This design was run with modified .lib files in place of the original ASAP7 PDK's. Gate delays, capacitances and power were changed (see the excerpt below), so these are not the results of the original ASAP7. The PDK's .lef, .gds and wire RC files are unchanged.

--- config.mk ---
export PLATFORM = asap7
export DESIGN_NAME = demux_dual_hex_display
export DESIGN_NICKNAME = d
export VERILOG_FILES = /design/src/rtl/seg_disp_pkg.sv /design/src/rtl/hex_to_7seg.sv /design/src/rtl/demux_dual_hex_display.sv
export SDC_FILE = /design/constraint.sdc
export NUM_CORES = 1
export LEC_CHECK = 0
export ABC_AREA = 1
export BC_NLDM_LIB_FILES = /design/modified/asap7sc7p5t_AO_RVT_FF_nldm_211120.lib /design/modified/asap7sc7p5t_INVBUF_RVT_FF_nldm_220122.lib /design/modified/asap7sc7p5t_OA_RVT_FF_nldm_211120.lib /design/modified/asap7sc7p5t_SIMPLE_RVT_FF_nldm_211120.lib /design/modified/asap7sc7p5t_SEQ_RVT_FF_nldm_220123.lib
export BUFFER_PORTS_ARGS = -buffer_cell BUFx2_ASAP7_75t_R
export CAP_MARGIN = 20
export CORE_MARGIN = 0.5
export CORE_UTILIZATION = 47
export CORNER = BC
export CTS_CLUSTER_SIZE = 28
export DETAILED_ROUTE_END_ITERATION = 8
export PLACE_DENSITY = 0.67
export SYNTH_ARGS = -nofsm -noshare
export SYNTH_HDL_FRONTEND = slang
export SYNTH_HIERARCHICAL = 1
export SYNTH_MINIMUM_KEEP_SIZE = 0
export SYNTH_SLANG_ARGS = --single-unit
--- constraint.sdc ---
# times in ps, capacitances in fF
create_clock -name clk -period 250 [get_ports clk]
set_input_delay 37.5 -clock clk [delete_from_list [all_inputs] [get_ports clk]]
set_output_delay 37.5 -clock clk [all_outputs]
set_load 2 [all_outputs]
--- src/rtl/seg_disp_pkg.sv ---
// ---------------------------------------------------------------------------
// seg_disp_pkg
//   Shared constants for the dual-channel hex display:
//     NUM_DIGITS  - number of scanned digits on the board
//     SEG_BLANK   - active-low segment pattern with every segment off
//     AN_OFF      - active-low anode pattern with every digit off
//     HEX_SEG     - hex-to-segment table, bit order {g,f,e,d,c,b,a},
//                   active-low (0 lights the segment)
// ---------------------------------------------------------------------------
package seg_disp_pkg;

    localparam int         NUM_DIGITS = 8;
    localparam logic [6:0] SEG_BLANK  = 7'h7F;
    localparam logic [7:0] AN_OFF     = 8'hFF;

    localparam logic [6:0] HEX_SEG [16] = '{
        7'b1000000,  // 0
        7'b1111001,  // 1
        7'b0100100,  // 2
        7'b0110000,  // 3
        7'b0011001,  // 4
        7'b0010010,  // 5
        7'b0000010,  // 6
        7'b1111000,  // 7
        7'b0000000,  // 8
        7'b0010000,  // 9
        7'b0001000,  // A
        7'b0000011,  // b
        7'b1000110,  // C
        7'b0100001,  // d
        7'b0000110,  // E
        7'b0001110   // F
    };

endpackage

--- src/rtl/hex_to_7seg.sv ---
// ---------------------------------------------------------------------------
// hex_to_7seg
//   Purely combinational 4-bit to 7-segment decoder (active-low outputs).
//   Ports:
//     nibble_i  [3:0]  hex value to show
//     seg_o     [6:0]  segments {g,f,e,d,c,b,a}, 0 = lit
// ---------------------------------------------------------------------------
module hex_to_7seg
    import seg_disp_pkg::*;
(
    input  logic [3:0] nibble_i,
    output logic [6:0] seg_o
);

    assign seg_o = HEX_SEG[nibble_i];

endmodule

--- src/rtl/demux_dual_hex_display.sv ---
// ---------------------------------------------------------------------------
// demux_dual_hex_display
//   Captures the two 16-bit outputs of the upstream 1-to-2 demux into holding
//   registers and scans them onto an 8-digit common-anode 7-segment display.
//   Channel A occupies digits 7..4, channel B digits 3..0.
//
//   Parameters:
//     SIZE        - channel width, fixed at 16 (4 hex digits per channel)
//     REFRESH_DIV - clock cycles each digit stays active (>= 1)
//
//   Ports:
//     clk    in   system clock, rising edge
//     rst_n  in   asynchronous active-low reset
//     in_a   in   demux output A
//     in_b   in   demux output B
//     sel    in   demux select: 0 = capture A, 1 = capture B
//     cap    in   capture strobe, sampled every clock
//     an     out  digit enables, active-low, an[0] = rightmost digit
//     seg    out  segments {g,f,e,d,c,b,a}, active-low
//     dp     out  decimal point, active-low, held off
//
//   Build option:
//     LEAD_ZERO_BLANK_EN - when defined, zero nibbles above the most
//                          significant nonzero nibble of each channel are
//                          blanked; the lowest digit of each channel always
//                          shows. The anode scan and latency are unaffected.
// ---------------------------------------------------------------------------
module demux_dual_hex_display
    import seg_disp_pkg::*;
#(
    parameter int SIZE        = 16,
    parameter int REFRESH_DIV = 100000
) (
    input  logic            clk,
    input  logic            rst_n,
    input  logic [SIZE-1:0] in_a,
    input  logic [SIZE-1:0] in_b,
    input  logic            sel,
    input  logic            cap,
    output logic [7:0]      an,
    output logic [6:0]      seg,
    output logic            dp
);

    localparam int            PW       = $clog2(REFRESH_DIV + 1);
    localparam int            IW       = $clog2(NUM_DIGITS);
    localparam logic [PW-1:0] DIV_LAST = PW'(REFRESH_DIV - 1);
    localparam logic [IW-1:0] IDX_LAST = IW'(NUM_DIGITS - 1);

    logic [SIZE-1:0] reg_a_q;
    logic [SIZE-1:0] reg_b_q;
    logic [PW-1:0]   presc_q;
    logic [PW-1:0]   presc_d;
    logic [IW-1:0]   digit_idx_q;
    logic [IW-1:0]   digit_idx_d;
    logic [7:0]      an_q;
    logic [7:0]      an_d;
    logic [6:0]      seg_q;
    logic [6:0]      seg_d;

    logic [SIZE-1:0] chan_val;
    logic [1:0]      nib_pos;
    logic [3:0]      nibble;
    logic [6:0]      dec_seg;
    logic            blank;

    // ------------------------------------------------------------------
    // Capture registers: only the register matching sel is written.
    // ------------------------------------------------------------------
    always_ff @(posedge clk or negedge rst_n) begin
        if (!rst_n) begin
            reg_a_q <= '0;
            reg_b_q <= '0;
        end else if (cap) begin
            if (sel) begin
                reg_b_q <= in_b;
            end else begin
                reg_a_q <= in_a;
            end
        end
    end

    // ------------------------------------------------------------------
    // Prescaler and digit counter. The digit advances on the cycle the
    // prescaler wraps; with REFRESH_DIV = 1 the prescaler sits at 0 and
    // the wrap condition is true every cycle.
    // ------------------------------------------------------------------
    always_comb begin
        presc_d     = presc_q + PW'(1);
        digit_idx_d = digit_idx_q;
        if (presc_q == DIV_LAST) begin
            presc_d = '0;
            if (digit_idx_q == IDX_LAST) begin
                digit_idx_d = '0;
            end else begin
                digit_idx_d = digit_idx_q + IW'(1);
            end
        end
    end

    always_ff @(posedge clk or negedge rst_n) begin
        if (!rst_n) begin
            presc_q     <= '0;
            digit_idx_q <= '0;
        end else begin
            presc_q     <= presc_d;
            digit_idx_q <= digit_idx_d;
        end
    end

    // ------------------------------------------------------------------
    // Nibble selection: the top index bit picks the channel (1 = A),
    // the low two bits pick the nibble within it.
    // ------------------------------------------------------------------
    assign chan_val = digit_idx_q[IW-1] ? reg_a_q : reg_b_q;
    assign nib_pos  = digit_idx_q[1:0];

    always_comb begin
        nibble = chan_val[3:0];
        case (nib_pos)
            2'd0: nibble = chan_val[3:0];
            2'd1: nibble = chan_val[7:4];
            2'd2: nibble = chan_val[11:8];
            2'd3: nibble = chan_val[15:12];
            default: nibble = chan_val[3:0];
        endcase
    end

    hex_to_7seg u_hex_to_7seg (
        .nibble_i (nibble),
        .seg_o    (dec_seg)
    );

`ifdef LEAD_ZERO_BLANK_EN
    // A nibble is a leading zero when it and every nibble above it in the
    // same channel are zero. Position 0 is never blanked so zero shows "0".
    always_comb begin
        blank = 1'b0;
        case (nib_pos)
            2'd0: blank = 1'b0;
            2'd1: blank = ~|chan_val[15:4];
            2'd2: blank = ~|chan_val[15:8];
            2'd3: blank = ~|chan_val[15:12];
            default: blank = 1'b0;
        endcase
    end
`else
    assign blank = 1'b0;
`endif

    // ------------------------------------------------------------------
    // Output register: one cycle behind digit_idx and capture registers.
    // ------------------------------------------------------------------
    assign an_d  = ~(8'b1 << digit_idx_q);
    assign seg_d = blank ? SEG_BLANK : dec_seg;

    always_ff @(posedge clk or negedge rst_n) begin
        if (!rst_n) begin
            an_q  <= AN_OFF;
            seg_q <= SEG_BLANK;
        end else begin
            an_q  <= an_d;
            seg_q <= seg_d;
        end
    end

    assign an  = an_q;
    assign seg = seg_q;
    assign dp  = 1'b1;

endmodule

--- asap7_excerpts/config.mk ---
# Excerpt of asap7/config.mk
# The design's config.mk overrides what is set with ?=.
export DONT_USE_CELLS          = *x1p*_ASAP7* *xp*_ASAP7*
export DONT_USE_CELLS          += SDF* ICG*
export MIN_ROUTING_LAYER       ?= M2
export MIN_CLK_ROUTING_LAYER   ?= M4
export MAX_ROUTING_LAYER       ?= M7
--- asap7_excerpts/tech.lef ---
# Excerpt of asap7/lef/asap7_tech_1x_201209.lef
LAYER M2
  TYPE ROUTING ;
  DIRECTION HORIZONTAL ;
  WIDTH 0.018 ;
  PITCH 0.045 0.036 ;
END M2
LAYER M3
  TYPE ROUTING ;
  DIRECTION VERTICAL ;
  PITCH 0.036 ;
  WIDTH 0.018 ;
END M3
LAYER M4
  TYPE ROUTING ;
  DIRECTION HORIZONTAL ;
  PITCH 0.048 ;
  WIDTH 0.024 ;
END M4
LAYER M5
  TYPE ROUTING ;
  DIRECTION VERTICAL ;
  PITCH 0.048 ;
  WIDTH 0.024 ;
END M5
LAYER M6
  TYPE ROUTING ;
  DIRECTION HORIZONTAL ;
  PITCH 0.064 ;
  WIDTH 0.032 ;
END M6
LAYER M7
  TYPE ROUTING ;
  DIRECTION VERTICAL ;
  PITCH 0.064 ;
  WIDTH 0.032 ;
  TYPE ROUTING ;
  DIRECTION VERTICAL ;
END M7
# Excerpt of asap7/lef/asap7sc7p5t_28_R_1x_220121a.lef
SITE asap7sc7p5t
  CLASS CORE ;
  SIZE 0.054 BY 0.270 ;
END asap7sc7p5t
--- asap7_excerpts/setRC.tcl ---
# Excerpt of asap7/setRC.tcl
# kohm/um and fF/um, for estimates until the routed wires are extracted.
set_layer_rc -layer M2 -resistance 4.62311E-02 -capacitance 1.84542E-01
set_layer_rc -layer M3 -resistance 3.63251E-02 -capacitance 1.53955E-01
set_layer_rc -layer M4 -resistance 2.03083E-02 -capacitance 1.89434E-01
set_layer_rc -layer M5 -resistance 1.93005E-02 -capacitance 1.71593E-01
set_layer_rc -layer M6 -resistance 1.18619E-02 -capacitance 1.76146E-01
set_layer_rc -layer M7 -resistance 1.25311E-02 -capacitance 1.47030E-01
set_wire_rc -signal -resistance 3.23151E-02 -capacitance 1.73323E-01
set_wire_rc -clock -resistance 5.13971E-02 -capacitance 1.44549E-01
--- asap7_excerpts/modified/cells.lib ---
/* Modified .lib (not the original ASAP7 values) */
/* An excerpt, not the whole library; the values are the modified ones that the flow read. It holds,
   for a selection of cell families, the type with the most instances after synthesis (run 1). Some
   cells of the worst setup path after layout (run 1) are included. Delay tables are given for some
   arcs of that path, cut to the rows and columns near its slews and loads. Where several tables fit
   an arc's edges, the slowest sets its delay; tables that set no delay on this path are left out.
   The other tables are samples, cut to their first index points. All files have the units and
   conditions of the first. Other cells, attributes and tables are omitted. */
/* /design/modified/asap7sc7p5t_AO_RVT_FF_nldm_211120.lib (modified) */
library (asap7sc7p5t_AO_RVT_FF_nldm_211120) {
  delay_model : table_lookup;
  capacitive_load_unit (1,ff);
  leakage_power_unit : "1pW";
  time_unit : "1ps";
  voltage_unit : "1V";
  input_threshold_pct_fall : 50;
  input_threshold_pct_rise : 50;
  nom_voltage : 0.77;
  output_threshold_pct_fall : 50;
  output_threshold_pct_rise : 50;
  slew_lower_threshold_pct_fall : 10;
  slew_lower_threshold_pct_rise : 10;
  slew_upper_threshold_pct_fall : 90;
  slew_upper_threshold_pct_rise : 90;
  lu_table_template (delay_template_7x7_x1) {
    variable_1 : input_net_transition;
    variable_2 : total_output_net_capacitance;
  }
  cell (AO21x1_ASAP7_75t_R) {
    area : 0.08748;
    leakage_power () {
      value : 85.2957;
    }
    pin (Y) {
      direction : output;
      function : "(A1 * A2) + (B)";
      max_capacitance : 46.08;
      timing () {
        related_pin : "A1";
        timing_sense : positive_unate;
        timing_type : combinational;
        cell_rise (delay_template_7x7_x1) {
          index_1 ("5, 10");
          index_2 ("0.72, 1.44");
          values ( \
            "13.0438, 15.4501", \
            "13.9726, 16.3828" \
          );
        }
      }
    }
    pin (A1) {
      direction : input;
      capacitance : 0.682009;
    }
    pin (A2) {
      direction : input;
      capacitance : 0.69759;
    }
    pin (B) {
      direction : input;
      capacitance : 0.697909;
    }
  }
}
/* /design/modified/asap7sc7p5t_INVBUF_RVT_FF_nldm_220122.lib (modified) */
library (asap7sc7p5t_INVBUF_RVT_FF_nldm_211120) {
  lu_table_template (delay_template_7x7_x1) {
    variable_1 : input_net_transition;
    variable_2 : total_output_net_capacitance;
  }
  cell (BUFx2_ASAP7_75t_R) {
    area : 0.0729;
    leakage_power () {
      value : 93.0671;
    }
    pin (Y) {
      direction : output;
      function : "A";
      max_capacitance : 92.16;
      timing () {
        related_pin : "A";
        timing_sense : positive_unate;
        timing_type : combinational;
        cell_rise (delay_template_7x7_x1) {
          index_1 ("5, 10");
          index_2 ("1.44, 2.88, 5.76");
          values ( \
            "12.7047, 14.9943, 19.0544", \
            "14.2312, 16.5151, 20.5776" \
          );
        }
      }
    }
    pin (A) {
      direction : input;
      capacitance : 0.605894;
    }
  }
  cell (INVx1_ASAP7_75t_R) {
    area : 0.04374;
    leakage_power () {
      value : 37.5086;
    }
    pin (Y) {
      direction : output;
      function : "!A";
      max_capacitance : 46.08;
    }
    pin (A) {
      direction : input;
      capacitance : 0.574321;
    }
  }
  cell (INVx5_ASAP7_75t_R) {
    area : 0.10206;
    pin (Y) {
      direction : output;
      function : "!A";
      max_capacitance : 184.32;
      timing () {
        related_pin : "A";
        timing_sense : negative_unate;
        timing_type : combinational;
        cell_fall (delay_template_7x7_x1) {
          index_1 ("40, 80");
          index_2 ("2.88, 5.76");
          values ( \
            "7.79058, 10.874", \
            "9.52926, 13.631" \
          );
        }
      }
    }
    pin (A) {
      direction : input;
      capacitance : 2.71187;
    }
  }
}
/* /design/modified/asap7sc7p5t_OA_RVT_FF_nldm_211120.lib (modified) */
library (asap7sc7p5t_OA_RVT_FF_nldm_211120) {
  lu_table_template (delay_template_7x7_x1) {
    variable_1 : input_net_transition;
    variable_2 : total_output_net_capacitance;
  }
  power_lut_template (power_template_7x7_x1) {
    variable_1 : input_transition_time;
    variable_2 : total_output_net_capacitance;
  }
  cell (OA21x2_ASAP7_75t_R) {
    area : 0.10206;
    leakage_power () {
      value : 198.9;
    }
    pin (Y) {
      direction : output;
      function : "(A1 * B) + (A2 * B)";
      max_capacitance : 92.16;
      internal_power () {
        related_pin : "B";
        when : "(!A1 * A2)";
        rise_power (power_template_7x7_x1) {
          index_1 ("5, 10");
          index_2 ("1.44, 2.88, 5.76");
          values ( \
            "0.187935, 0.196632, 0.206324", \
            "0.182828, 0.190948, 0.201155" \
          );
        }
      }
    }
    pin (A1) {
      direction : input;
      capacitance : 0.568888;
    }
    pin (A2) {
      direction : input;
      capacitance : 0.596611;
    }
    pin (B) {
      direction : input;
      capacitance : 0.585415;
    }
  }
  cell (OAI22x1_ASAP7_75t_R) {
    area : 0.1458;
    pin (Y) {
      direction : output;
      function : "(!A1 * !A2) + (!B1 * !B2)";
      max_capacitance : 46.08;
      timing () {
        related_pin : "A1";
        timing_sense : negative_unate;
        timing_type : combinational;
        when : "(!A2 * B1 * !B2)";
        cell_rise (delay_template_7x7_x1) {
          index_1 ("10, 20, 40, 80");
          index_2 ("0.72, 1.44, 2.88");
          values ( \
            "7.8289, 9.64629, 13.2042", \
            "9.30341, 11.4517, 15.2944", \
            "11.5571, 14.1363, 18.6138", \
            "14.9444, 18.1468, 23.6502" \
          );
        }
      }
    }
    pin (A1) {
      direction : input;
      capacitance : 1.10183;
    }
    pin (A2) {
      direction : input;
      capacitance : 1.22837;
    }
    pin (B1) {
      direction : input;
      capacitance : 1.01604;
    }
    pin (B2) {
      direction : input;
      capacitance : 1.14932;
    }
  }
}
/* /design/modified/asap7sc7p5t_SIMPLE_RVT_FF_nldm_211120.lib (modified) */
library (asap7sc7p5t_SIMPLE_RVT_FF_nldm_250407) {
  lu_table_template (delay_template_7x7) {
    variable_1 : input_net_transition;
    variable_2 : total_output_net_capacitance;
  }
  power_lut_template (power_template_7x7) {
    variable_1 : input_transition_time;
    variable_2 : total_output_net_capacitance;
  }
  cell (AND2x2_ASAP7_75t_R) {
    area : 0.08748;
    cell_leakage_power : 78.595;
    leakage_power () {
      value : 78.595;
    }
    pin (Y) {
      direction : output;
      function : "(A * B)";
      max_capacitance : 92.16;
      timing () {
        related_pin : "A";
        timing_sense : positive_unate;
        timing_type : combinational;
        cell_rise (delay_template_7x7) {
          index_1 ("10, 20, 40");
          index_2 ("1.44, 2.88");
          values ( \
            "15.0128, 17.4203", \
            "16.6892, 19.1095", \
            "19.1004, 21.5684" \
          );
        }
      }
    }
    pin (A) {
      direction : input;
      capacitance : 0.559872;
    }
    pin (B) {
      direction : input;
      capacitance : 0.571241;
    }
  }
  cell (NAND2x1_ASAP7_75t_R) {
    area : 0.08748;
    cell_leakage_power : 99.311;
    leakage_power () {
      value : 99.311;
    }
    pin (Y) {
      direction : output;
      function : "(!A) + (!B)";
      max_capacitance : 46.08;
      timing () {
        related_pin : "B";
        timing_sense : negative_unate;
        timing_type : combinational;
        cell_rise (delay_template_7x7) {
          index_1 ("10, 20");
          index_2 ("11.52, 23.04, 46.08");
          values ( \
            "28.7472, 52.3601, 99.4594", \
            "31.4336, 55.0725, 102.225" \
          );
        }
        cell_fall (delay_template_7x7) {
          index_1 ("5, 10, 20");
          index_2 ("0.72, 1.44, 2.88, 5.76, 11.52");
          values ( \
            "3.9621, 5.15552, 7.4621, 12.0128, 21.0553", \
            "4.84739, 6.27654, 8.63179, 13.1936, 22.2647", \
            "5.87065, 7.76776, 10.7826, 15.5807, 24.6559" \
          );
        }
      }
      internal_power () {
        related_pin : "B";
        rise_power (power_template_7x7) {
          index_1 ("5, 10, 20");
          index_2 ("0.72, 1.44, 2.88");
          values ( \
            "0.199424, 0.218035, 0.235063", \
            "0.181886, 0.198033, 0.216814", \
            "0.175686, 0.185346, 0.198305" \
          );
        }
      }
    }
    pin (A) {
      direction : input;
      capacitance : 1.17609;
    }
    pin (B) {
      direction : input;
      capacitance : 1.1778;
    }
  }
  cell (NOR2x1_ASAP7_75t_R) {
    area : 0.08748;
    cell_leakage_power : 40.8269;
    leakage_power () {
      value : 40.8269;
    }
    pin (Y) {
      direction : output;
      function : "(!A * !B)";
      max_capacitance : 46.08;
      timing () {
        related_pin : "B";
        timing_sense : negative_unate;
        timing_type : combinational;
        cell_fall (delay_template_7x7) {
          index_1 ("5, 10, 20");
          index_2 ("0.72, 1.44");
          values ( \
            "7.32103, 9.63673", \
            "9.00905, 11.5218", \
            "11.1891, 14.5117" \
          );
        }
      }
    }
    pin (A) {
      direction : input;
      capacitance : 1.10033;
    }
    pin (B) {
      direction : input;
      capacitance : 1.11523;
    }
  }
  cell (OR2x4_ASAP7_75t_R) {
    area : 0.11664;
    cell_leakage_power : 195.701;
    leakage_power () {
      value : 195.701;
    }
    pin (Y) {
      direction : output;
      function : "(A) + (B)";
      max_capacitance : 184.32;
      timing () {
        related_pin : "A";
        timing_sense : positive_unate;
        timing_type : combinational;
        cell_rise (delay_template_7x7) {
          index_1 ("5, 10, 20");
          index_2 ("2.88, 5.76, 11.52");
          values ( \
            "17.9072, 20.4076, 24.6302", \
            "19.3794, 21.8823, 26.0991", \
            "22.3351, 24.8355, 29.0517" \
          );
        }
      }
    }
    pin (A) {
      direction : input;
      capacitance : 0.653238;
    }
    pin (B) {
      direction : input;
      capacitance : 0.651992;
    }
  }
  cell (TIEHIx1_ASAP7_75t_R) {
    area : 0.04374;
    cell_leakage_power : 0.769713;
    leakage_power () {
      value : 0.769713;
    }
    pin (H) {
      direction : output;
      function : "1";
    }
  }
  cell (XOR2x2_ASAP7_75t_R) {
    area : 0.16038;
    cell_leakage_power : 198.727;
    leakage_power () {
      value : 198.727;
    }
    pin (Y) {
      direction : output;
      function : "(A * !B) + (!A * B)";
      max_capacitance : 92.16;
      timing () {
        related_pin : "A";
        timing_sense : non_unate;
        timing_type : combinational;
        cell_rise (delay_template_7x7) {
          index_1 ("5, 10");
          index_2 ("1.44, 2.88");
          values ( \
            "25.818, 28.7075", \
            "27.458, 30.3521" \
          );
        }
      }
    }
    pin (A) {
      direction : input;
      capacitance : 1.06553;
    }
    pin (B) {
      direction : input;
      capacitance : 1.15746;
    }
  }
}
/* /design/modified/asap7sc7p5t_SEQ_RVT_FF_nldm_220123.lib (modified) */
library (asap7sc7p5t_SEQ_RVT_FF_nldm_220123) {
  lu_table_template (delay_template_7x7) {
    variable_1 : input_net_transition;
    variable_2 : total_output_net_capacitance;
  }
  power_lut_template (passive_power_template_7x1) {
    variable_1 : input_transition_time;
  }
  cell (DFFASRHQNx1_ASAP7_75t_R) {
    area : 0.37908;
    leakage_power () {
      value : 150.63;
    }
    pin (QN) {
      direction : output;
      function : "IQN";
      max_capacitance : 46.08;
      timing () {
        related_pin : "CLK";
        timing_sense : non_unate;
        timing_type : rising_edge;
        cell_fall (delay_template_7x7) {
          index_1 ("5, 10, 20");
          index_2 ("2.88, 5.76");
          values ( \
            "51.8998, 62.5928", \
            "53.6069, 64.2966", \
            "56.72, 67.4103" \
          );
        }
      }
    }
    pin (CLK) {
      direction : input;
      capacitance : 0.467931;
      internal_power () {
        when : "(!D * !RESETN * !SETN * !QN)";
        rise_power (passive_power_template_7x1) {
          index_1 ("5, 10, 20");
          values ( \
            "0.42816, 0.421965, 0.415964" \
          );
        }
      }
    }
    pin (D) {
      direction : input;
      capacitance : 0.579789;
    }
    pin (RESETN) {
      direction : input;
      capacitance : 0.746705;
    }
    pin (SETN) {
      direction : input;
      capacitance : 1.08295;
    }
    ff (IQN,IQNN) {
      clear : "!SETN";
      clocked_on : "CLK";
      next_state : "!D";
      preset : "!RESETN";
    }
  }
}
The following results are with the modified .lib, not the original.
# ---- Yosys cells after proc, flatten, opt, wreduce, memory -nomap -nowiden
# Memories as Yosys holds them, arrays and structs flattened. A register that Yosys moved wholly into a read port is not among the register bits.
# Index checks and enable logic that the tools add are counted.
dict set report op_classes {
  n_addsub 2
  n_mul 0
  div_mod_pow 0
  order_cmp 0
  n_eq_ne 5
  shift 1
  mux 4
  bitwise 3
  reduce_logical 4
}
# operator count
set ops {}
lappend ops {{$add 17x1->17 const B} 1}
lappend ops {{$eq 17x17->1 const B} 1}
lappend ops {{$mux 17} 1}
lappend ops {{$mux 16} 1}
lappend ops {{$pmux 4 s4} 1}
lappend ops {{$not 8->8} 1}
lappend ops {{$shl 1x3->8 const A} 1}
lappend ops {{$not 4->5} 1}
lappend ops {{$eq 2x2->1 const B} 2}
lappend ops {{$reduce_and 2->1} 2}
lappend ops {{$add 3x1->3 const B} 1}
lappend ops {{$eq 3x3->1 const B} 1}
lappend ops {{$mux 3} 1}
lappend ops {{$eq 2x1->1 const B} 1}
lappend ops {{$logic_not 2->1} 1}
lappend ops {{$logic_not 1->1} 1}
lappend ops {{$not 1->1} 1}
dict set report word_totals {
  reg_bits 60
  latchBits 0
  ramBits 0
  mem_bits_ro 112
  inputBits 36
  output_inout_bits 16
  elab_cells 25
  n_memories 1
}
# name depth width rd rd_clocked_by_memory_dff wr line
set memory_table {}
lappend memory_table {{(no name shown)} 16 7 1 1 0 hex_to_7seg.sv:15} ;# assign seg_o = HEX_SEG[nibble_i];

# ---- Logic depth before layout (Yosys ltp)
# Gate-level depths: netlist (run 1).
dict set report depth {
  ltp_word 3
  depth_mapped 15
  depth_no_buf 14
}

# ---- Modules after synthesis
# The synthesis (run 1) kept the hierarchy.
# module n_inst cells_per_inst area_per_inst_um2 seq_area_each_um2
set by_module_without_submodules {}
lappend by_module_without_submodules {demux_dual_hex_display 1 333 51.030 25.398}
lappend by_module_without_submodules {hex_to_7seg 1 46 4.636 0.000}

# ---- Worst setup path after synthesis (run 1)
# OpenSTA, ideal clock, no wires.
dict set report synth_path {
  path_type {register to register}
  start {reg digit_idx_q[0]}
  end {reg seg_q[0] (netlist: seg[0])}
  setup_time_ps 16.4
  arrival_ps 199.2
  required_time_ps 233.6
  path_slack_ps 34.3
  path_stages_with_launch 12
  n_path_buf 1
  period_less_slack_ps 215.7
  path_cell_list {DFFASRHQNx1 > NOR2x2 > NAND2x1 > OAI22x1 > NOR2x1 > NAND2x1 > BUFx6f > INVx5 > NAND2x2 > NAND2x1 > NAND3x1 > NAND2x1}
}
dict set report synth_between {
  elab_chain_len 3
  elab_cells_between_ends 6
  cone_classes {eq/ne (3); mux (1); bitwise (1); reduce/logical (1)}
}
# element line
set synth_lines {}
lappend synth_lines {{start: declaration} demux_dual_hex_display.sv:54} ;# logic [IW-1:0] digit_idx_q;
lappend synth_lines {{start signal: assignment} demux_dual_hex_display.sv:107} ;# digit_idx_q <= digit_idx_d;
lappend synth_lines {{$eq 2x2->1, or another cell as far along} demux_dual_hex_display.sv:120} ;# case (nib_pos)
lappend synth_lines {{$pmux 4 s4 *} demux_dual_hex_display.sv:120}
lappend synth_lines {{named net nibble[1]} demux_dual_hex_display.sv:63} ;# logic [3:0] nibble;
lappend synth_lines {{$not 4->5 (implied by the code) *} hex_to_7seg.sv:15}
lappend synth_lines {{end: declaration} demux_dual_hex_display.sv:58} ;# logic [6:0] seg_q;
# Mark *: on every way through the listed nets, which the timed path passes. The rest lies on a longest branch.
# A chain may end at the register's enable or synchronous reset.

# ---- Worst setup path after layout (run 1)
dict set report layout_path {
  start {reg digit_idx_q[1]}
  end {reg seg_q[5] (netlist: seg[5])}
}
# The elaborated chain is that of the path after synthesis.

# ---- Use of the excerpt's cells after synthesis (run 1)
# cell_type count total_area_um2
set synth_cells_by_type {}
lappend synth_cells_by_type {NAND2x1 90 7.873}
lappend synth_cells_by_type {DFFASRHQNx1 67 25.398}
lappend synth_cells_by_type {INVx1 46 2.012}
lappend synth_cells_by_type {OA21x2 33 3.368}
lappend synth_cells_by_type {NOR2x1 22 1.925}
lappend synth_cells_by_type {OAI22x1 17 2.479}
lappend synth_cells_by_type {BUFx2 7 0.510}
lappend synth_cells_by_type {XOR2x2 6 0.962}
lappend synth_cells_by_type {AND2x2 5 0.437}
lappend synth_cells_by_type {OR2x4 1 0.117}
lappend synth_cells_by_type {INVx5 1 0.102}
lappend synth_cells_by_type {AO21x1 1 0.087}
lappend synth_cells_by_type {TIEHIx1 1 0.044}
lappend synth_cells_by_type {{other types (18)} 82 10.352}
lappend synth_cells_by_type {total 379 55.666}

# ---- Slew, load and delay along the final worst setup path (run 1)
# Loads are pin plus wire capacitance. Wire resistance can move a delay away from a plain table lookup.
dict set report layout_path_start {
  path_type {register to register}
  launch_clk_at_ps 45.0
}
# cell_type arc edge_in_out input_wire_delay_ps input_slew_ps fanout load_fF cell_delay_ps out_arrival_ps
set layout_arcs {}
lappend layout_arcs {DFFASRHQNx1 CLK->QN rise->fall 0.0 15.1 4 5.74 65.6 110.6}
lappend layout_arcs {INVx2 A->Y fall->rise 0.3 46.0 2 2.65 14.2 125.1}
lappend layout_arcs {NAND2x1 B->Y rise->fall 0.2 17.6 2 1.91 8.3 133.6}
lappend layout_arcs {INVx2 A->Y fall->rise 0.1 11.0 2 2.58 7.8 141.5}
lappend layout_arcs {NAND2x1 B->Y rise->fall 0.2 10.1 5 5.90 12.8 154.6}
lappend layout_arcs {OAI22x1 A1->Y fall->rise 1.2 25.2 1 1.24 11.5 167.3}
lappend layout_arcs {NOR2x1 B->Y rise->fall 0.1 19.7 1 1.31 13.8 181.2}
lappend layout_arcs {NAND2x1 B->Y fall->rise 0.1 16.7 9 13.31 33.1 214.3}
lappend layout_arcs {INVx5 A->Y rise->fall 2.1 69.6 1 2.47 8.5 224.9}
lappend layout_arcs {NAND2x2 B->Y fall->rise 0.2 12.6 4 4.31 9.9 235.0}
lappend layout_arcs {AND2x2 A->Y rise->rise 0.2 20.3 1 1.25 16.4 251.6}
lappend layout_arcs {OAI21x1 A1->Y rise->fall 0.1 8.1 1 1.15 6.6 258.3}
lappend layout_arcs {INVx2 A->Y fall->rise 0.1 10.1 1 0.64 4.8 263.2}
dict set report layout_path_end {
  arrival_ps 263.3
  required_time_ps 283.1
  path_slack_ps 19.8
}

The following results are with the modified .lib, not the original.
==> summary.txt, run 1 <==
Pwr
  • PwrDens: 14500 nW/um^2
  • Leakage: 39.0 nW
  • Worst vdd ir: 6.48 mV

Place
  • IO Port Bufs: 50
  • Cells after DPL: 566
  • Dpl cell area: 63.4 sq um
  • Final Wtd Congestion: 0.521
  • Place WS: 21.2 ps
  • Final HPWL DP: 667 um

Detailed routing
  • Post-DR wirelength/cell: 1.45 um
  • Wire length on M2: 354 um
  • Vias per cell: 5.76
  • M4 wire len: 58 um
  • Post-DRT Antenna Nets: 0
  • Vias: 3525
  • DRT Pass-1 Iters: 2
  • M3 wire length: 451 um
  • WL final: 886 um
  • Residual DRC: 0
  • Iteration-0 DRC Markers: 63

Floorplanning
  • Io pins: 52
  • Die Height: 11.9 um
  • Std cell rows: 40
  • Initial Util: 47.7%
  • Die X: 11.9 um
  • Core area: 117 sq um
  • Die area: 141 sq um

Final layout
  • Commonest non-fill, non-tap cells in the layout: NAND2x1, BUFx2, TIEHIx1, DFFASRHQNx1, INVx1
  • Inserted Diodes: 0
  • Synth-to-layout area growth: 21.5%
  • Fin area: 67.6 sq um
  • Area of the multi-input gates: 25.0 sq um
  • Final net count: 563
  • Commonest non-fill, non-tap cell in the layout: NAND2x1
  • Fill cells: 651
  • Final Non-Filler Cells: 612
  • Share of cells above drive strength 1: 34.4%
  • Seq. cell area: 25.4 sq um

Flow run
  • Max cap viols: 0

Setup path
  • Data required, critical path: 283 ps
  • CP Max Fanout: 9
  • Worst r2r src: digit_idx_q[1]
  • Critical-path cell list: INVx2 > NAND2x1 > INVx2 > NAND2x1 > OAI22x1 > NOR2x1 > NAND2x1 > INVx5 > NAND2x2 > AND2x2 > OAI21x1 > INVx2
  • Worst setup SP type: flip-flop
  • Crit. End Element: flip-flop
  • Slowest-stage cell, CP: DFFASRHQNx1
  • FF-to-FF setup slack: 20 ps
  • Crit Reg-Reg Endpoint: seg[5]
  • Crit Path Class: flip-flop to flip-flop
  • Worst R2R Path Depth: 12
  • CP max stage delay: 66 ps
  • Crit path DAT: 263 ps

CTS
  • Post-CTS Setup Repair Bufs: 0
  • Clk Latency, worst-skew pair: 47 ps
  • Clock transition at the registers of the reported paths: 15 ps
  • Clock buffer depth: 2
  • Htree depth: 3
  • Post-cts resize count: 0
  • Total CTS buffers: 9
  • CTS tree: built
  • Clk root buf: BUFx4
  • Num Clock Sinks: 67

STA
  • RSZ-0062 raised after global routing: no
  • # setup viols final: 0
  • Min cycle time layout: 230 ps
  • Max Slew Vio Count: 0
  • Final worst slack: 19.8 ps
  • Hold Slack: 3.00 ps
  • Fin Setup TNS: 0 ps
  • Fmax: 4340 MHz
  • Layout Skew: 3.20 ps
  • Max-slew headroom: 59.3%
  • Final Cycle Share: 92.1%
  • Final Hold Violating Endpoints: 0
  • Worst-Margin Slew: 130 ps

Global routing
  • GR M4 Demand/Resource: 2.90%
  • Most Crowded Layer GR: M2
  • Vias in the first global route: 3287
  • M2 Usage GRT: 19.8%
  • Largest net degree at the start of global routing: 35
  • Total Routing Usage GR: 8.38%
  • Gr ovfl total: 0
  • First-pass GRT wire length: 1480 um
  • M3 usage: 16.2%

Hold path
  • Hold EP: reg_b_q[10]
  • Hold Path Depth: 2
  • Hold Path Class: input port to flip-flop
  • Hold wc startpoint: in_b[10]

Logic synthesis
  • Mean Syn Cell Area: 0.147 sq um
  • Primary FF master, synth: DFFASRHQNx1
  • Ys Warns: 33
  • Post-synth cell types: 31
  • Seq/Total Area, Yosys: 45.6%
  • Syn Std Cell Area: 55.7 sq um
  • #FFs+latches synth: 67
  • Async SR Flop Fraction: 100%
  • Cells after synthesis: 379

Outcome
  • Status: finished, final reports clean
## Yosys cell counts, drive strengths merged, types with 2 or more instances
library cell,count,area share (%)
AND2,5,0.79
DFFASRHQN,67,46
NAND2,96,16
XOR2,7,2.0
BUF,16,3.3
INV,65,6.0
NOR2,32,6.1
OA21,33,6.1
NAND3,17,5.1
OR2,2,0.37
OAI21,17,3.6
OAI22,17,4.5
## registers in the layout, indices dropped and copies added, names as in the netlist
signal,count
seg,7
reg_a_q,16
an,8
presc_q,17
reg_b_q,16
digit_idx_q,3
## stage by stage
step,util (%),total power [mW]
floorplan,-,0.616
global placement,54.4,0.648
detailed placement,54.4,0.649
CTS,56.4,0.976
global route,58.0,1.01
finish,58.0,0.978
## where the power goes
| part | internal [mW] | switching, mW | total, mW |
|---|---|---|---|
| registers | 0.456 | 0.0285 | 0.485 |
| logic | 0.0725 | 0.0906 | 0.163 |
| clock network | 0.190 | 0.140 | 0.330 |
| total | 0.719 | 0.259 | 0.978 |
## per-layer routing
| layer | vias up | share of wire (%) |
|---|---|---|
| M4 | 30 | 6.5 |
| M2 | 1974 | 40 |
| M6 | 0 | 0 |
| M7 | - | 0 |
| M5 | 0 | 2.4 |
| M3 | 132 | 51 |
| M1 | 1389 | - |
## critical path: cells and delay by family (launching register included)
family	cells	cell delay (ps)
AOI/OAI and AO/OA	2	18
and+or+nand+nor	6	94
DFF	1	66
buffers and inverters	4	35
## final cells by class
class / count / area share, %
clock buffer: 13 / 2.65
clock inverter: 3 / 0.302
inverter: 65 / 4.92
multi-input combinational: 230 / 37.0
sequential: 67 / 37.6
tap: 80 / 3.45
tie: 68 / 4.40
timing repair buffer: 86 / 9.66
## logic make-up (layout without fill, tap and decap cells)
logic type	Yosys count	after routing	share of synthesized area, %
compound gates	68	68	14.2
buf+inv	81	167	9.30
simple gates	154	154	28.4
flops	67	67	45.6
xor+xnor	8	8	2.36
other cells	1	68	0.0786
## how the worst max path moves through the flow
stage / depth (start not counted) / startpoint / end / slack (ps)
2_1_floorplan: 11 / digit_idx_q[0] / seg[0] / 34
3_3_place_gp: 12 / digit_idx_q[1] / seg[5] / 25
3_5_place_dp: 12 / digit_idx_q[1] / seg[5] / 21
4_1_cts: 12 / digit_idx_q[1] / seg[5] / 20
5_1_grt: 14 / digit_idx_q[1] / seg[6] / 12
6_report: 12 / digit_idx_q[1] / seg[5] / 20
## repair_timing
action | CTS | global route
hold endpoints to repair | 5 | 25
hold buffers | 5 | 25
endpoints found under the setup margin | 0 | 0
Note: power is estimated with default switching activity, not from simulation.
==> run 2: changes to the inputs <==
--- a/config.mk
+++ b/config.mk
@@ -14,7 +14,9 @@
 export CORNER = BC
 export CTS_CLUSTER_SIZE = 28
 export DETAILED_ROUTE_END_ITERATION = 8
+export MAX_ROUTING_LAYER = M5
 export PLACE_DENSITY = 0.67
+export SLEW_MARGIN = 10
 export SYNTH_ARGS = -nofsm -noshare
 export SYNTH_HDL_FRONTEND = slang
 export SYNTH_HIERARCHICAL = 1
The following results are with the modified .lib, not the original.
==> summary.txt, run 2 (synthesis gave the netlist of run 1 again) <==
Place
  • IO Port Bufs: 50 (unchanged)
  • Dpl cell area: 63.4 sq um (unchanged)
  • Cells after DPL: 566 (unchanged)
  • Final Wtd Congestion: 0.546 (+4.8%)
  • Final HPWL DP: 670 um (+0.48%)

Setup path
  • Crit path DAT: 262 ps (about the same)
  • Crit. End Element: flip-flop
  • Worst setup SP type: flip-flop
  • Data required, critical path: 281 ps (-2 ps)
  • Crit Path Class: flip-flop to flip-flop
  • CP Max Fanout: 9 (unchanged)

Detailed routing
  • M4 wire len: 41 um (-29%)
  • Wire length on M2: 364 um (+2.8%)
  • Iteration-0 DRC Markers: 49 (-22%)
  • DRT Pass-1 Iters: 4 (+2)
  • Post-DRT Antenna Nets: 0 (unchanged)
  • Residual DRC: 0 (unchanged)
  • Post-DR wirelength/cell: 1.46 um (+1.1%)
  • Vias: 3520 (-0.14%)
  • M3 wire length: 465 um (+3.1%)
  • WL final: 899 um (+1.5%)
  • Vias per cell: 5.73 (-0.47%)

CTS
  • Total CTS buffers: 9 (unchanged)
  • CTS tree: built
  • Clock buffer depth: 2 (unchanged)
  • Clock transition at the registers of the reported paths: 17 ps (+2 ps)
  • Post-cts resize count: 0 (unchanged)
  • Post-CTS Setup Repair Bufs: 0 (unchanged)
  • CTS Hold Bufs: 0 (-5)
  • Clk Latency, worst-skew pair: 46 ps (about the same)
  • Num Clock Sinks: 67 (unchanged)
  • Htree depth: 3 (unchanged)
  • Clk root buf: BUFx4

Global routing
  • Total Routing Usage GR: 11.1% (+2.7 points)
  • First-pass GRT wire length: 1510 um (+2.1%)
  • Largest net degree at the start of global routing: 35 (unchanged)
  • Gr ovfl total: 0 (unchanged)
  • Vias in the first global route: 3390 (+3.1%)

Floorplanning
  • Die X: 11.9 um (unchanged)
  • Initial Util: 47.7% (unchanged)
  • Std cell rows: 40 (unchanged)
  • Die Height: 11.9 um (unchanged)
  • Core area: 117 sq um (unchanged)
  • Io pins: 52 (unchanged)
  • Die area: 141 sq um (unchanged)

STA
  • Final Cycle Share: 92.5% (+0.40 points)
  • Fmax: 4330 MHz (-0.43%)
  • Max-slew headroom: 60.8% (+1.5 points)
  • Final Hold Violating Endpoints: 0 (unchanged)
  • Min cycle time layout: 231 ps (+1.00 ps)
  • Layout Skew: 3.11 ps (-0.0910 ps)
  • Fin Setup TNS: 0 ps (unchanged)
  • # setup viols final: 0 (unchanged)
  • Worst-Margin Slew: 125 ps (-4.83 ps)
  • RSZ-0062 raised after global routing: no
  • Max Slew Vio Count: 0 (unchanged)

Final layout
  • Final net count: 565 (+0.36%)
  • Commonest non-fill, non-tap cell in the layout: NAND2x1
  • Largest register FFs: 17 (unchanged)
  • Fill cells: 650 (-0.15%)
  • Synth-to-layout area growth: 21.8%
  • Top Registers: presc_q x17, reg_a_q x16, reg_b_q x16
  • Final Non-Filler Cells: 614 (+0.33%)
  • Inserted Diodes: 0 (unchanged)
  • Finished Core Util: 58.2% (+0.19 points)
  • Top reg by flops: presc_q
  • Share of cells above drive strength 1: 34.8% (+0.43 points)
  • Commonest non-fill, non-tap cells in the layout: NAND2x1, BUFx2, TIEHIx1, DFFASRHQNx1, INVx1
  • Fin area: 67.8 sq um (+0.32%)

Pwr
  • PwrDens: 14600 nW/um^2 (+0.80%)
  • Net switching power: 0.261 mW (+0.90%)
  • Worst vdd ir: 5.32 mV (-18%)
  • Sw frac: 26.4% (-0.058 points)
  • P_int: 0.728 mW (+1.2%)
  • Pwr Total: 0.989 mW (+1.1%)
  • Reg power frac: 49.0% (-0.6 points)
  • Comb pwr share: 16.6% (about the same)
  • Clock share of power: 34.4% (+0.7 points)
  • Leakage: 39.1 nW (+0.40%)

Hold path
  • Hold Path Class: input port to async pin

Outcome
  • Status: finished, final reports clean

Flow run
  • Max cap viols: 0 (unchanged)
## run 2: worst paths after layout
path,start,endpoint,slack (ps),depth (start not counted)
max,digit_idx_q[1],seg[6],19,14
min,rst_n,presc_q[11],7,1
max reg2reg,digit_idx_q[1],seg[6],19,14
min reg2reg,presc_q[0],presc_q[0],44,0
max in group asynchronous,rst_n,reg_b_q[4],178,2
min in group clk,in_b[7],reg_b_q[7],13,3
## run 2: through the flow
| step | hold slack [ps] | setup WS [ps] |
|---|---|---|
| 2_1_floorplan | 8.87 | 34.3 |
| 3_3_place_gp | 47.2 | 24.5 |
| 3_5_place_dp | 47.6 | 20.6 |
| 4_1_cts | 0.122 | 19.1 |
| 5_1_grt | 6.43 | 10.9 |
| 6_report | 6.63 | 18.8 |
## run 2: power groups by stage
stage                     logic (mW)  clock network [mW]  registers, mW
after floorplan                0.125                   0          0.491
after global placement         0.152                   0          0.496
after global routing           0.175               0.356          0.486
final                          0.164               0.340          0.485
after detailed placement       0.154                   0          0.495
after CTS                      0.154               0.342          0.485
## run 2: worst max-delay path: stages, from the launching register on
cell and delay, ps:
DFFASRHQNx1 66, INVx2 12, NAND2x1 10, INVx2 8, NAND2x1 17, OAI22x1 14
NOR2x1 13, NAND2x1 25, INVx5 10, NAND2x2 8, INVx3 6, NAND2x1 5
INVx2 7, NAND2x1 6, NAND2x1 6
## run 2: routing by layer
metal	GRT usage, %	vias up	share of wire, %
M7	-	-	0
M6	-	0	0
M5	3.41	0	3.0
M4	1.77	33	4.6
M3	16.6	123	52
M2	20.4	1972	40
M1	-	1392	-
## run 2: cell type report
class | instances | area (sq um) | area share, %
Tie cell | 68 | 2.97 | 4.39
Clock inverter | 2 | 0.160 | 0.236
Clock buffer | 14 | 1.91 | 2.82
Sequential cell | 67 | 25.4 | 37.4
Tap cell | 80 | 2.33 | 3.44
Inverter | 65 | 3.32 | 4.90
Multi-Input combinational cell | 230 | 25.0 | 36.9
Timing Repair Buffer | 88 | 6.68 | 9.85
